### src/rtl/buffer_mode_ctrl_if.sv
// rtl/buffer_mode_ctrl_if.sv - Control, sample stream and side-band bundle for buffer_mode_ctrl
interface buffer_mode_ctrl_if #(
  parameter int WIDTH = 32,
  parameter int LEN_W = 16
);
  logic                    start;
  logic [2:0]              mode;
  logic [LEN_W-1:0]        length;
  logic                    in_valid;
  logic signed [WIDTH-1:0] in_data;
  logic                    in_ready;
  logic [1:0]              S5;
  logic [1:0]              S6;
  logic signed [WIDTH-1:0] buf_data;
  logic                    out_valid;
  logic                    out_last;
  logic                    busy;
  logic                    done;
  logic                    cfg_err;

  modport master (
    output start, mode, length, in_valid, in_data,
    input  in_ready, S5, S6, buf_data, out_valid, out_last, busy, done, cfg_err
  );

  modport slave (
    input  start, mode, length, in_valid, in_data,
    output in_ready, S5, S6, buf_data, out_valid, out_last, busy, done, cfg_err
  );
endinterface

### src/rtl/buffer_mode_ctrl.sv
// rtl/buffer_mode_ctrl.sv - Layer-mode sequencer feeding ControlBuffer with aligned valid/last side-band
module buffer_mode_ctrl #(
  parameter int WIDTH = 32,
  parameter int LEN_W = 16
) (
  input logic               clk,
  input logic               rst,
  buffer_mode_ctrl_if.slave bus
);
  // Deepest ControlBuffer delay; the side-band line must cover it.
  localparam int DEPTH = 54;

  typedef enum logic [2:0] {IDLE, LOAD, STREAM, DRAIN, DONE} state_t;
  state_t state_q, state_d;

  logic                    dec_legal;
  logic [1:0]              dec_s5;
  logic [1:0]              dec_s6;
  logic [5:0]              dec_tap;
  logic [LEN_W-1:0]        len_q;
  logic [LEN_W-1:0]        cnt_q;
  logic [5:0]              tap_q;
  logic [1:0]              s5_q;
  logic [1:0]              s6_q;
  logic signed [WIDTH-1:0] data_q;
  logic                    bv_q;
  logic                    bl_q;
  logic                    cfg_err_q;
  logic [DEPTH-1:0]        vld_sr;
  logic [DEPTH-1:0]        lst_sr;
  logic                    start_ok;
  logic                    start_bad;
  logic                    accept;
  logic                    last_accept;
  logic                    out_last_w;

  // Mode decode: delay selects plus the side-band tap index, which is D-1
  always_comb begin
    dec_legal = 1'b1;
    dec_s5    = 2'b00;
    dec_s6    = 2'b00;
    dec_tap   = 6'd20;
    case (bus.mode)
      3'd0: dec_tap = 6'd20;
      3'd1: begin dec_s5 = 2'b01; dec_tap = 6'd35; end
      3'd2: begin dec_s5 = 2'b10; dec_tap = 6'd53; end
      3'd3: begin dec_s6 = 2'b01; dec_tap = 6'd5;  end
      4'd4: begin dec_s6 = 2'b10; dec_tap = 6'd17; end
      3'd5: begin dec_s6 = 2'b11; dec_tap = 6'd20; end
      default: dec_legal = 1'b0;
    endcase
  end

  assign start_ok    = (state_q == IDLE) && bus.start && dec_legal && (bus.length != '0);
  assign start_bad   = (state_q == IDLE) && bus.start && !(dec_legal && (bus.length != '0));
  assign accept      = (state_q == STREAM) && bus.in_valid;
  assign last_accept = accept && ((cnt_q + LEN_W'(1)) == len_q);
  assign out_last_w  = lst_sr[tap_q];

  // State register
  always_ff @(posedge clk or posedge rst) begin
    if (rst) state_q <= IDLE;
    else     state_q <= state_d;
  end

  // Next-state: DRAIN waits for the last sample to reach the buffer output
  always_comb begin
    state_d = state_q;
    case (state_q)
      IDLE:    if (start_ok) state_d = LOAD;
      LOAD:    state_d = STREAM;
      STREAM:  if (last_accept) state_d = DRAIN;
      DRAIN:   if (out_last_w) state_d = DONE;
      DONE:    state_d = IDLE;
      default: state_d = IDLE;
    endcase
  end

  // Burst configuration latched on an accepted start; S5/S6 persist into IDLE
  always_ff @(posedge clk or posedge rst) begin
    if (rst) begin
      s5_q  <= 2'b00;
      s6_q  <= 2'b00;
      tap_q <= 6'd0;
      len_q <= '0;
      cnt_q <= '0;
    end else if (start_ok) begin
      s5_q  <= dec_s5;
      s6_q  <= dec_s6;
      tap_q <= dec_tap;
      len_q <= bus.length;
      cnt_q <= '0;
    end else if (accept) begin
      cnt_q <= cnt_q + LEN_W'(1);
    end
  end

  // Sample register into ControlBuffer; idle cycles push zeros with bv=0
  always_ff @(posedge clk or posedge rst) begin
    if (rst) begin
      data_q <= '0;
      bv_q   <= 1'b0;
      bl_q   <= 1'b0;
    end else begin
      data_q <= accept ? bus.in_data : '0;
      bv_q   <= accept;
      bl_q   <= last_accept;
    end
  end

  // Side-band delay line; flushed on a new burst so leftovers never hit a deeper tap
  always_ff @(posedge clk or posedge rst) begin
    if (rst) begin
      vld_sr <= '0;
      lst_sr <= '0;
    end else if (start_ok) begin
      vld_sr <= '0;
      lst_sr <= '0;
    end else begin
      vld_sr <= {vld_sr[DEPTH-2:0], bv_q};
      lst_sr <= {lst_sr[DEPTH-2:0], bl_q};
    end
  end

  // Rejected start reported one cycle later
  always_ff @(posedge clk or posedge rst) begin
    if (rst) cfg_err_q <= 1'b0;
    else     cfg_err_q <= start_bad;
  end

  assign bus.in_ready  = (state_q == STREAM);
  assign bus.busy      = (state_q == LOAD) || (state_q == STREAM) || (state_q == DRAIN);
  assign bus.done      = (state_q == DONE);
  assign bus.cfg_err   = cfg_err_q;
  assign bus.S5        = s5_q;
  assign bus.S6        = s6_q;
  assign bus.buf_data  = data_q;
  assign bus.out_valid = vld_sr[tap_q];
  assign bus.out_last  = out_last_w;
endmodule

### src/flat_wrapper.sv
// flat-port wrapper written by rule: the top's interface ports become plain ports
module buffer_mode_ctrl_flat 
#(
  parameter int WIDTH = 32,
  parameter int LEN_W = 16
)
  (clk, rst, bus_start, bus_mode, bus_length, bus_in_valid, bus_in_data, bus_in_ready, bus_S5, bus_S6, bus_buf_data, bus_out_valid, bus_out_last, bus_busy, bus_done, bus_cfg_err);
  buffer_mode_ctrl_if #(.WIDTH(WIDTH), .LEN_W(LEN_W)) bus_i ();
  input logic clk;
  input logic rst;
  input wire logic [$bits(bus_i.start)-1:0] bus_start;
  input wire logic [$bits(bus_i.mode)-1:0] bus_mode;
  input wire logic [$bits(bus_i.length)-1:0] bus_length;
  input wire logic [$bits(bus_i.in_valid)-1:0] bus_in_valid;
  input wire logic [$bits(bus_i.in_data)-1:0] bus_in_data;
  output wire logic [$bits(bus_i.in_ready)-1:0] bus_in_ready;
  output wire logic [$bits(bus_i.S5)-1:0] bus_S5;
  output wire logic [$bits(bus_i.S6)-1:0] bus_S6;
  output wire logic [$bits(bus_i.buf_data)-1:0] bus_buf_data;
  output wire logic [$bits(bus_i.out_valid)-1:0] bus_out_valid;
  output wire logic [$bits(bus_i.out_last)-1:0] bus_out_last;
  output wire logic [$bits(bus_i.busy)-1:0] bus_busy;
  output wire logic [$bits(bus_i.done)-1:0] bus_done;
  output wire logic [$bits(bus_i.cfg_err)-1:0] bus_cfg_err;
  assign bus_i.start = bus_start;
  assign bus_i.mode = bus_mode;
  assign bus_i.length = bus_length;
  assign bus_i.in_valid = bus_in_valid;
  assign bus_i.in_data = bus_in_data;
  assign bus_in_ready = bus_i.in_ready;
  assign bus_S5 = bus_i.S5;
  assign bus_S6 = bus_i.S6;
  assign bus_buf_data = bus_i.buf_data;
  assign bus_out_valid = bus_i.out_valid;
  assign bus_out_last = bus_i.out_last;
  assign bus_busy = bus_i.busy;
  assign bus_done = bus_i.done;
  assign bus_cfg_err = bus_i.cfg_err;
  buffer_mode_ctrl #(.WIDTH(WIDTH), .LEN_W(LEN_W)) u_core (.clk(clk), .rst(rst), .bus(bus_i));
endmodule
### config.mk
export PLATFORM = asap7
export DESIGN_NAME = buffer_mode_ctrl_flat
export DESIGN_NICKNAME = d
export VERILOG_FILES = /design/src/rtl/buffer_mode_ctrl_if.sv /design/src/rtl/buffer_mode_ctrl.sv /design/src/flat_wrapper.sv
export SDC_FILE = /design/constraint.sdc
export NUM_CORES = 1
export LEC_CHECK = 0
export BUFFER_PORTS_ARGS = -buffer_cell BUFx2_ASAP7_75t_R
export CORE_MARGIN = 1
export CORE_UTILIZATION = 40
export CORNER = WC
export CTS_BUF_LIST = BUFx8_ASAP7_75t_R
export DETAILED_ROUTE_END_ITERATION = 16
export PLACE_DENSITY = 0.58
export SYNTH_ARGS = -nofsm -noshare
export SYNTH_HDL_FRONTEND = slang
export SYNTH_SLANG_ARGS = --single-unit
### constraint.sdc
# times in ps, capacitances in fF
create_clock -name clk -period 2540 [get_ports clk]
set_input_delay 635 -clock clk [delete_from_list [all_inputs] [get_ports clk]]
set_output_delay 635 -clock clk [all_outputs]
set_load 2 [all_outputs]
==> run metrics, run 1 <==
clock tree sinks=186; Crit Path Category=flop to output port; WL/cell=1.82 um; startpoint types=flop; internal power=127 uW; Sw Pwr=75.0 uW; clock slew at reported path FFs=27 ps; CP endpoint kind=output port; critical path, cell by cell=INVx1 > OA211x2 > OR3x1 > NAND3x1 > AO32x1 > INVx1 > BUFx2; Peak VDD IR=0.000427 V; DP Wirelength=1420 um; YS warnings=1; pre-CTS setup slack=1314 ps; maxcap violations=0; post-CTS setup buffers=0; Net Sw Frac=0.370; CTS resizes=0; multi-input logic area=42.6 sq um; Hold Crit Depth=1; CTS tree=done; syn avg cell area=0.162 sq um; largest cells by area after synthesis=DFFASRHQNx1 (59%), NOR2x1 (7.3%), AND2x2 (4.8%); CTS Hold Bufs=0; Clock Path Buffers=2; Final min period=1322 ps; PnR worst setup slack=1218 ps; share of cells above drive strength 1=0.289; routability cong.=0.544; pin count of the biggest net entering global routing=91; Tcrit/Tclk final=0.521; Fmax=756 MHz; antenna violation net count after detailed routing=0; Worst Max-Slew Pin Slew=255 ps; Chip Width=19.3 um; first drt pass iteration count=4; RSZ-0062 raised after global routing=false; fin. max-slew vios=0; PwrDens=1440 mW/mm^2; combinational share of power=0.407; crit path max-delay cell type=DFFASRHQNx1; Ant. Diodes=0; starting density of the core=0.410; CP Data Arrival Time=687 ps; number of core rows=63; CTS buffer count=17; layout filler cell count=1541; vias in the first global route=6546; Clock Latency Late Sink=94 ps; die height=19.3 um; Synth Register Bits=186; DR iter-0 viols=209; reg2reg path depth=6; Clock Skew=7.66 ps; clock share of power=0.212; post-synthesis sequential area ratio=0.586; Critical Path RT=1905 ps; Via density=6.23; Leak Pwr=1.27 uW; CP peak stage delay=177 ps; Port-buffer cells=96; Fin. Hold Viols=0; HP Class=flop to flop; Routed WL=2090 um; share of the synthesized area in the top cell type=0.586; DR vias=7143; Residual DRC=0; nets=1065; # H-tree levels=4; Die ar.=374 sq um; first-pass GRT wire length=3390 um; clock root buffer=BUFx8; Ports=97; gr usage total=0.0710; cell mode on critical path=INVx1; crit path max fanout=19; Setup violations, final=0; Seq pwr share=0.381; Final Core Density=0.478; sum of negative setup slack=0 ps; cells after synthesis=745; slew margin rel.=0.202; most frequent cells in the layout=DFFASRHQNx1 (186), TIEHIx1 (186), BUFx2 (102); Area Overhead vs Synth=16.8%; Cell variety after synth=31; Synth area leader=DFFASRHQNx1; GRT overflow=0; mapped cell area=120 sq um; Core ar.=294 sq um; outcome=finished, final reports clean; register area=70.5 sq um
==> kinds of logic after synthesis <==
kind of cell | Yosys count | share of synthesized area
XOR/XNOR | 32 | 0.0428
other | 1 | 0.000363
flip-flops | 186 | 0.586
AND/OR/NAND/NOR | 282 | 0.210
buffers and inverters | 131 | 0.0601
AO/OA/AOI/OAI | 113 | 0.101
==> sequential cells by signal, summed over array words and instances, names as in the netlist, 2 cells and up <==
| register | cells |
|---|---|
| u_core.lst_sr | 54 |
| u_core.vld_sr | 54 |
| u_core.bus.buf_data | 32 |
| u_core.cnt_q | 16 |
| u_core.len_q | 16 |
| u_core.tap_q | 4 |
| u_core.state_q | 3 |
| u_core.bus.S5 | 2 |
| u_core.bus.S6 | 2 |
==> through the flow <==
stage / instance area [sq um] / total power [uW] / std cells / hold slack, ps
floorplan: 128 / 150 / 930 / 76.8
global placement: 137 / 162 / 1117 / 77.3
detailed placement: 137 / 162 / 1117 / 77.6
CTS: 141 / 205 / 1146 / 72.2
global route: 141 / 212 / 1146 / 73.8
finish: 141 / 203 / 1146 / 72.0
==> power by group through the flow <==
stage / sequential (uW) / clock (uW) / combinational [uW]
finish: 77.3 / 43.0 / 82.6
global route: 78.4 / 46.0 / 87.4
floorplan: 74.7 / 0 / 75.0
detailed placement: 78.6 / 0 / 83.1
global placement: 78.6 / 0 / 83.0
CTS: 77.5 / 44.2 / 83.4
==> critical path: cells and delay by family, from the launching register on <==
| family | cells | cell delay, ps |
|---|---|---|
| flip-flops | 1 | 177 |
| AND/OR/NAND/NOR | 2 | 77 |
| AO/OA/AOI/OAI | 2 | 165 |
| buffers and inverters | 3 | 173 |
==> synth_stat cells <==
master,instances
BUFx6f,3
NAND2x1,37
OR2x2,10
NOR3x1,1
TIEHIx1,1
OR4x1,16
BUFx2,41
OAI21x1,12
OA21x2,31
XNOR2x2,24
AOI211x1,2
AO32x1,4
DFFASRHQNx1,186
AOI22x1,1
OA211x2,21
NAND3x1,1
AND3x1,16
OAI22x1,1
OR5x1,1
XOR2x2,7
AO22x1,2
AND2x2,66
XNOR2x1,1
AO221x1,4
AND4x1,8
NOR2x1,100
INVx1,87
AOI221x1,1
AO21x1,34
OR3x1,22
AND5x1,4
==> layer usage <==
layer	GRT usage	wire (um)
M5	0.0195	51
M4	0.0266	172
M7	0	0
M3	0.125	931
M2	0.183	931
M6	0	0
==> layout make-up <==
type | count | share of cell area
tie cells | 186 | 0.0579
flip-flops and latches | 186 | 0.502
clock inverters | 12 | 0.00695
clock buffers | 17 | 0.0212
inverters | 87 | 0.0275
repair buffers | 105 | 0.0556
well taps | 126 | 0.0261
multi-input cells | 427 | 0.303
==> path summary, 6_finish.rpt <==
check	start	endpoint	slack [ps]
max	u_core.bus.S5[0]$_DFFE_PP0P_	bus_out_last	1218
min	u_core.vld_sr[13]$_DFF_PP0_	u_core.vld_sr[14]$_DFF_PP0_	72
max reg2reg	u_core.bus.S5[0]$_DFFE_PP0P_	u_core.state_q[0]$_DFFE_PP0P_	1922
min reg2reg	u_core.vld_sr[13]$_DFF_PP0_	u_core.vld_sr[14]$_DFF_PP0_	72
max in group asynchronous	rst	u_core.vld_sr[3]$_DFF_PP0_	1730
min in group asynchronous	rst	u_core.bus.buf_data[20]$_DFF_PP0_	593
(Power assumes the default switching activity.)
==> run 2, diff against run 1 <==
Clock period 2540 ps to 1300 ps, I/O delays scaled along.
==> run metrics, run 2 (synthesis results as in run 1) <==
layout filler cell count=1559 (+1.2%); antenna violation net count after detailed routing=0 (unchanged); Fmax=985 MHz; CTS buffer count=17 (unchanged); Fin. Hold Viols=0 (unchanged); Worst Max-Slew Pin Slew=255 ps (+0.110 ps); Critical Path RT=975 ps (-930 ps); PwrDens=2850 mW/mm^2 (+97%); number of core rows=63 (unchanged); gr usage total=0.0711 (+0.000171); routability cong.=0.540 (-0.72%); HP Class=flop to flop; clock share of power=0.224 (+0.012); CTS resizes=0 (unchanged); clock slew at reported path FFs=27 ps (about the same); CP endpoint kind=output port; Area Overhead vs Synth=17.0%; # H-tree levels=4 (unchanged); slew margin rel.=0.202 (-0.000343); Via density=6.30 (+1.1%); first drt pass iteration count=4 (unchanged); Clock Skew=9.70 ps (+2.04 ps); Net Sw Frac=0.367 (-0.00258); Setup violations, final=0 (unchanged); Routed WL=2080 um (-0.19%); GRT overflow=0 (unchanged); fin. max-slew vios=0 (unchanged); Tcrit/Tclk final=0.781; Leak Pwr=1.28 uW (+0.42%); pin count of the biggest net entering global routing=74 (-19%); maxcap violations=0 (unchanged); combinational share of power=0.401 (-0.006); Peak VDD IR=0.000976 V (+130%); clock root buffer=BUFx8; Non-Filler Instances=1147 (+0.087%); Seq pwr share=0.375 (-0.006); Final Core Density=0.479 (+0.00104); RSZ-0062 raised after global routing=false; CP Data Arrival Time=690 ps (+3 ps); vias in the first global route=6537 (-0.14%); Chip Width=19.3 um (unchanged); DR vias=7228 (+1.2%); outcome=finished, final reports clean; DP Wirelength=1390 um (-1.7%); sum of negative setup slack=0 ps (unchanged); first-pass GRT wire length=3370 um (-0.41%); clock tree sinks=186 (unchanged); DR iter-0 viols=244 (+17%); die height=19.3 um (unchanged); Port-buffer cells=96 (unchanged); Ports=97 (unchanged); Ant. Diodes=0 (unchanged); WL/cell=1.82 um (-0.28%); internal power=253 uW (+100%); post-CTS setup buffers=0 (unchanged); Clock Path Buffers=2 (unchanged); PnR worst setup slack=285 ps (-933 ps); Crit Path Category=flop to output port; Die ar.=374 sq um (unchanged); most frequent cells in the layout=DFFASRHQNx1 (186), TIEHIx1 (186), NOR2x1 (100), BUFx2 (100), INVx1 (86); Final min period=1015 ps; Residual DRC=0 (unchanged); Sw Pwr=147 uW (+96%); startpoint types=flop; starting density of the core=0.410 (unchanged); placed cells=1116 (-0.090%); pre-CTS setup slack=386 ps (-928 ps); nets=1064 (-0.094%); CTS Hold Bufs=0 (unchanged); share of cells above drive strength 1=0.290 (+0.000696); CTS tree=done; Clock Latency Late Sink=97 ps (+3 ps); crit path max fanout=19 (unchanged); Core ar.=294 sq um (unchanged)
-- run 2: cell count changes in the layout (fill, tap and decap cells not counted) --
cell | previous run | this run
INVx2 | 3 | 4
BUFx3 | 0 | 2
BUFx6f | 1 | 0
BUFx8 | 17 | 20
INVx6 | 1 | 2
BUFx2 | 102 | 100
INVx5 | 2 | 0
INVx3 | 2 | 1
-- run 2: metal layers --
metal / wire length (um) / global-route usage
M7: 0 / 0
M6: 0 / 0
M5: 45 / 0.0172
M4: 184 / 0.0305
M3: 918 / 0.121
M2: 935 / 0.187
-- run 2: worst paths after layout --
path | cells after the start | slack [ps] | to | from
setup / recovery | 7 | 285 | bus_out_last | u_core.bus.S5[0]$_DFFE_PP0P_
hold / removal | 1 | 71 | u_core.lst_sr[9]$_DFF_PP0_ | u_core.lst_sr[8]$_DFF_PP0_
setup reg to reg | 8 | 635 | u_core.cnt_q[12]$_DFFE_PP0P_ | u_core.state_q[2]$_DFFE_PP0P_
hold reg to reg | 1 | 71 | u_core.lst_sr[9]$_DFF_PP0_ | u_core.lst_sr[8]$_DFF_PP0_
max in group asynchronous | 3 | 798 | u_core.lst_sr[21]$_DFF_PP0_ | rst
min in group asynchronous | 2 | 276 | u_core.bus.buf_data[13]$_DFF_PP0_ | rst
-- run 2: final cells by class --
| cell class | instances | area [sq um] | share of cell area |
|---|---|---|---|
| repair buffers | 104 | 7.70 | 0.0546 |
| well taps | 126 | 3.67 | 0.0261 |
| inverters | 87 | 3.86 | 0.0274 |
| clock buffers | 20 | 3.50 | 0.0248 |
| multi-input cells | 427 | 42.6 | 0.303 |
| tie cells | 186 | 8.14 | 0.0578 |
| flip-flops and latches | 186 | 70.5 | 0.501 |
| clock inverters | 11 | 0.875 | 0.00621 |
-- run 2: through the flow --
step / hold slack (ps) / total power [uW] / instance area, sq um
final: 70.5 / 401 / 141
after global routing: 73.0 / 419 / 141
after CTS: 72.2 / 405 / 141
after detailed placement: 77.4 / 315 / 136
after global placement: 77.2 / 314 / 136
after floorplan: 76.8 / 291 / 128
-- run 2: critical path, cell delays in order, from the launching register on --
cell and delay (ps):
DFFASRHQNx1 177, INVx1 110, OA211x2 96, OR3x1 49, NAND3x1 27, AO32x1 66, INVx1 28, BUFx2 38
-- run 2: power groups by stage --
stage / clock network, uW / registers [uW] / logic [uW]
5_1_grt: 96.0 / 153 / 170
6_report: 89.9 / 151 / 161
3_5_place_dp: 0 / 153 / 162
2_1_floorplan: 0 / 146 / 146
4_1_cts: 92.0 / 151 / 162
3_3_place_gp: 0 / 153 / 161
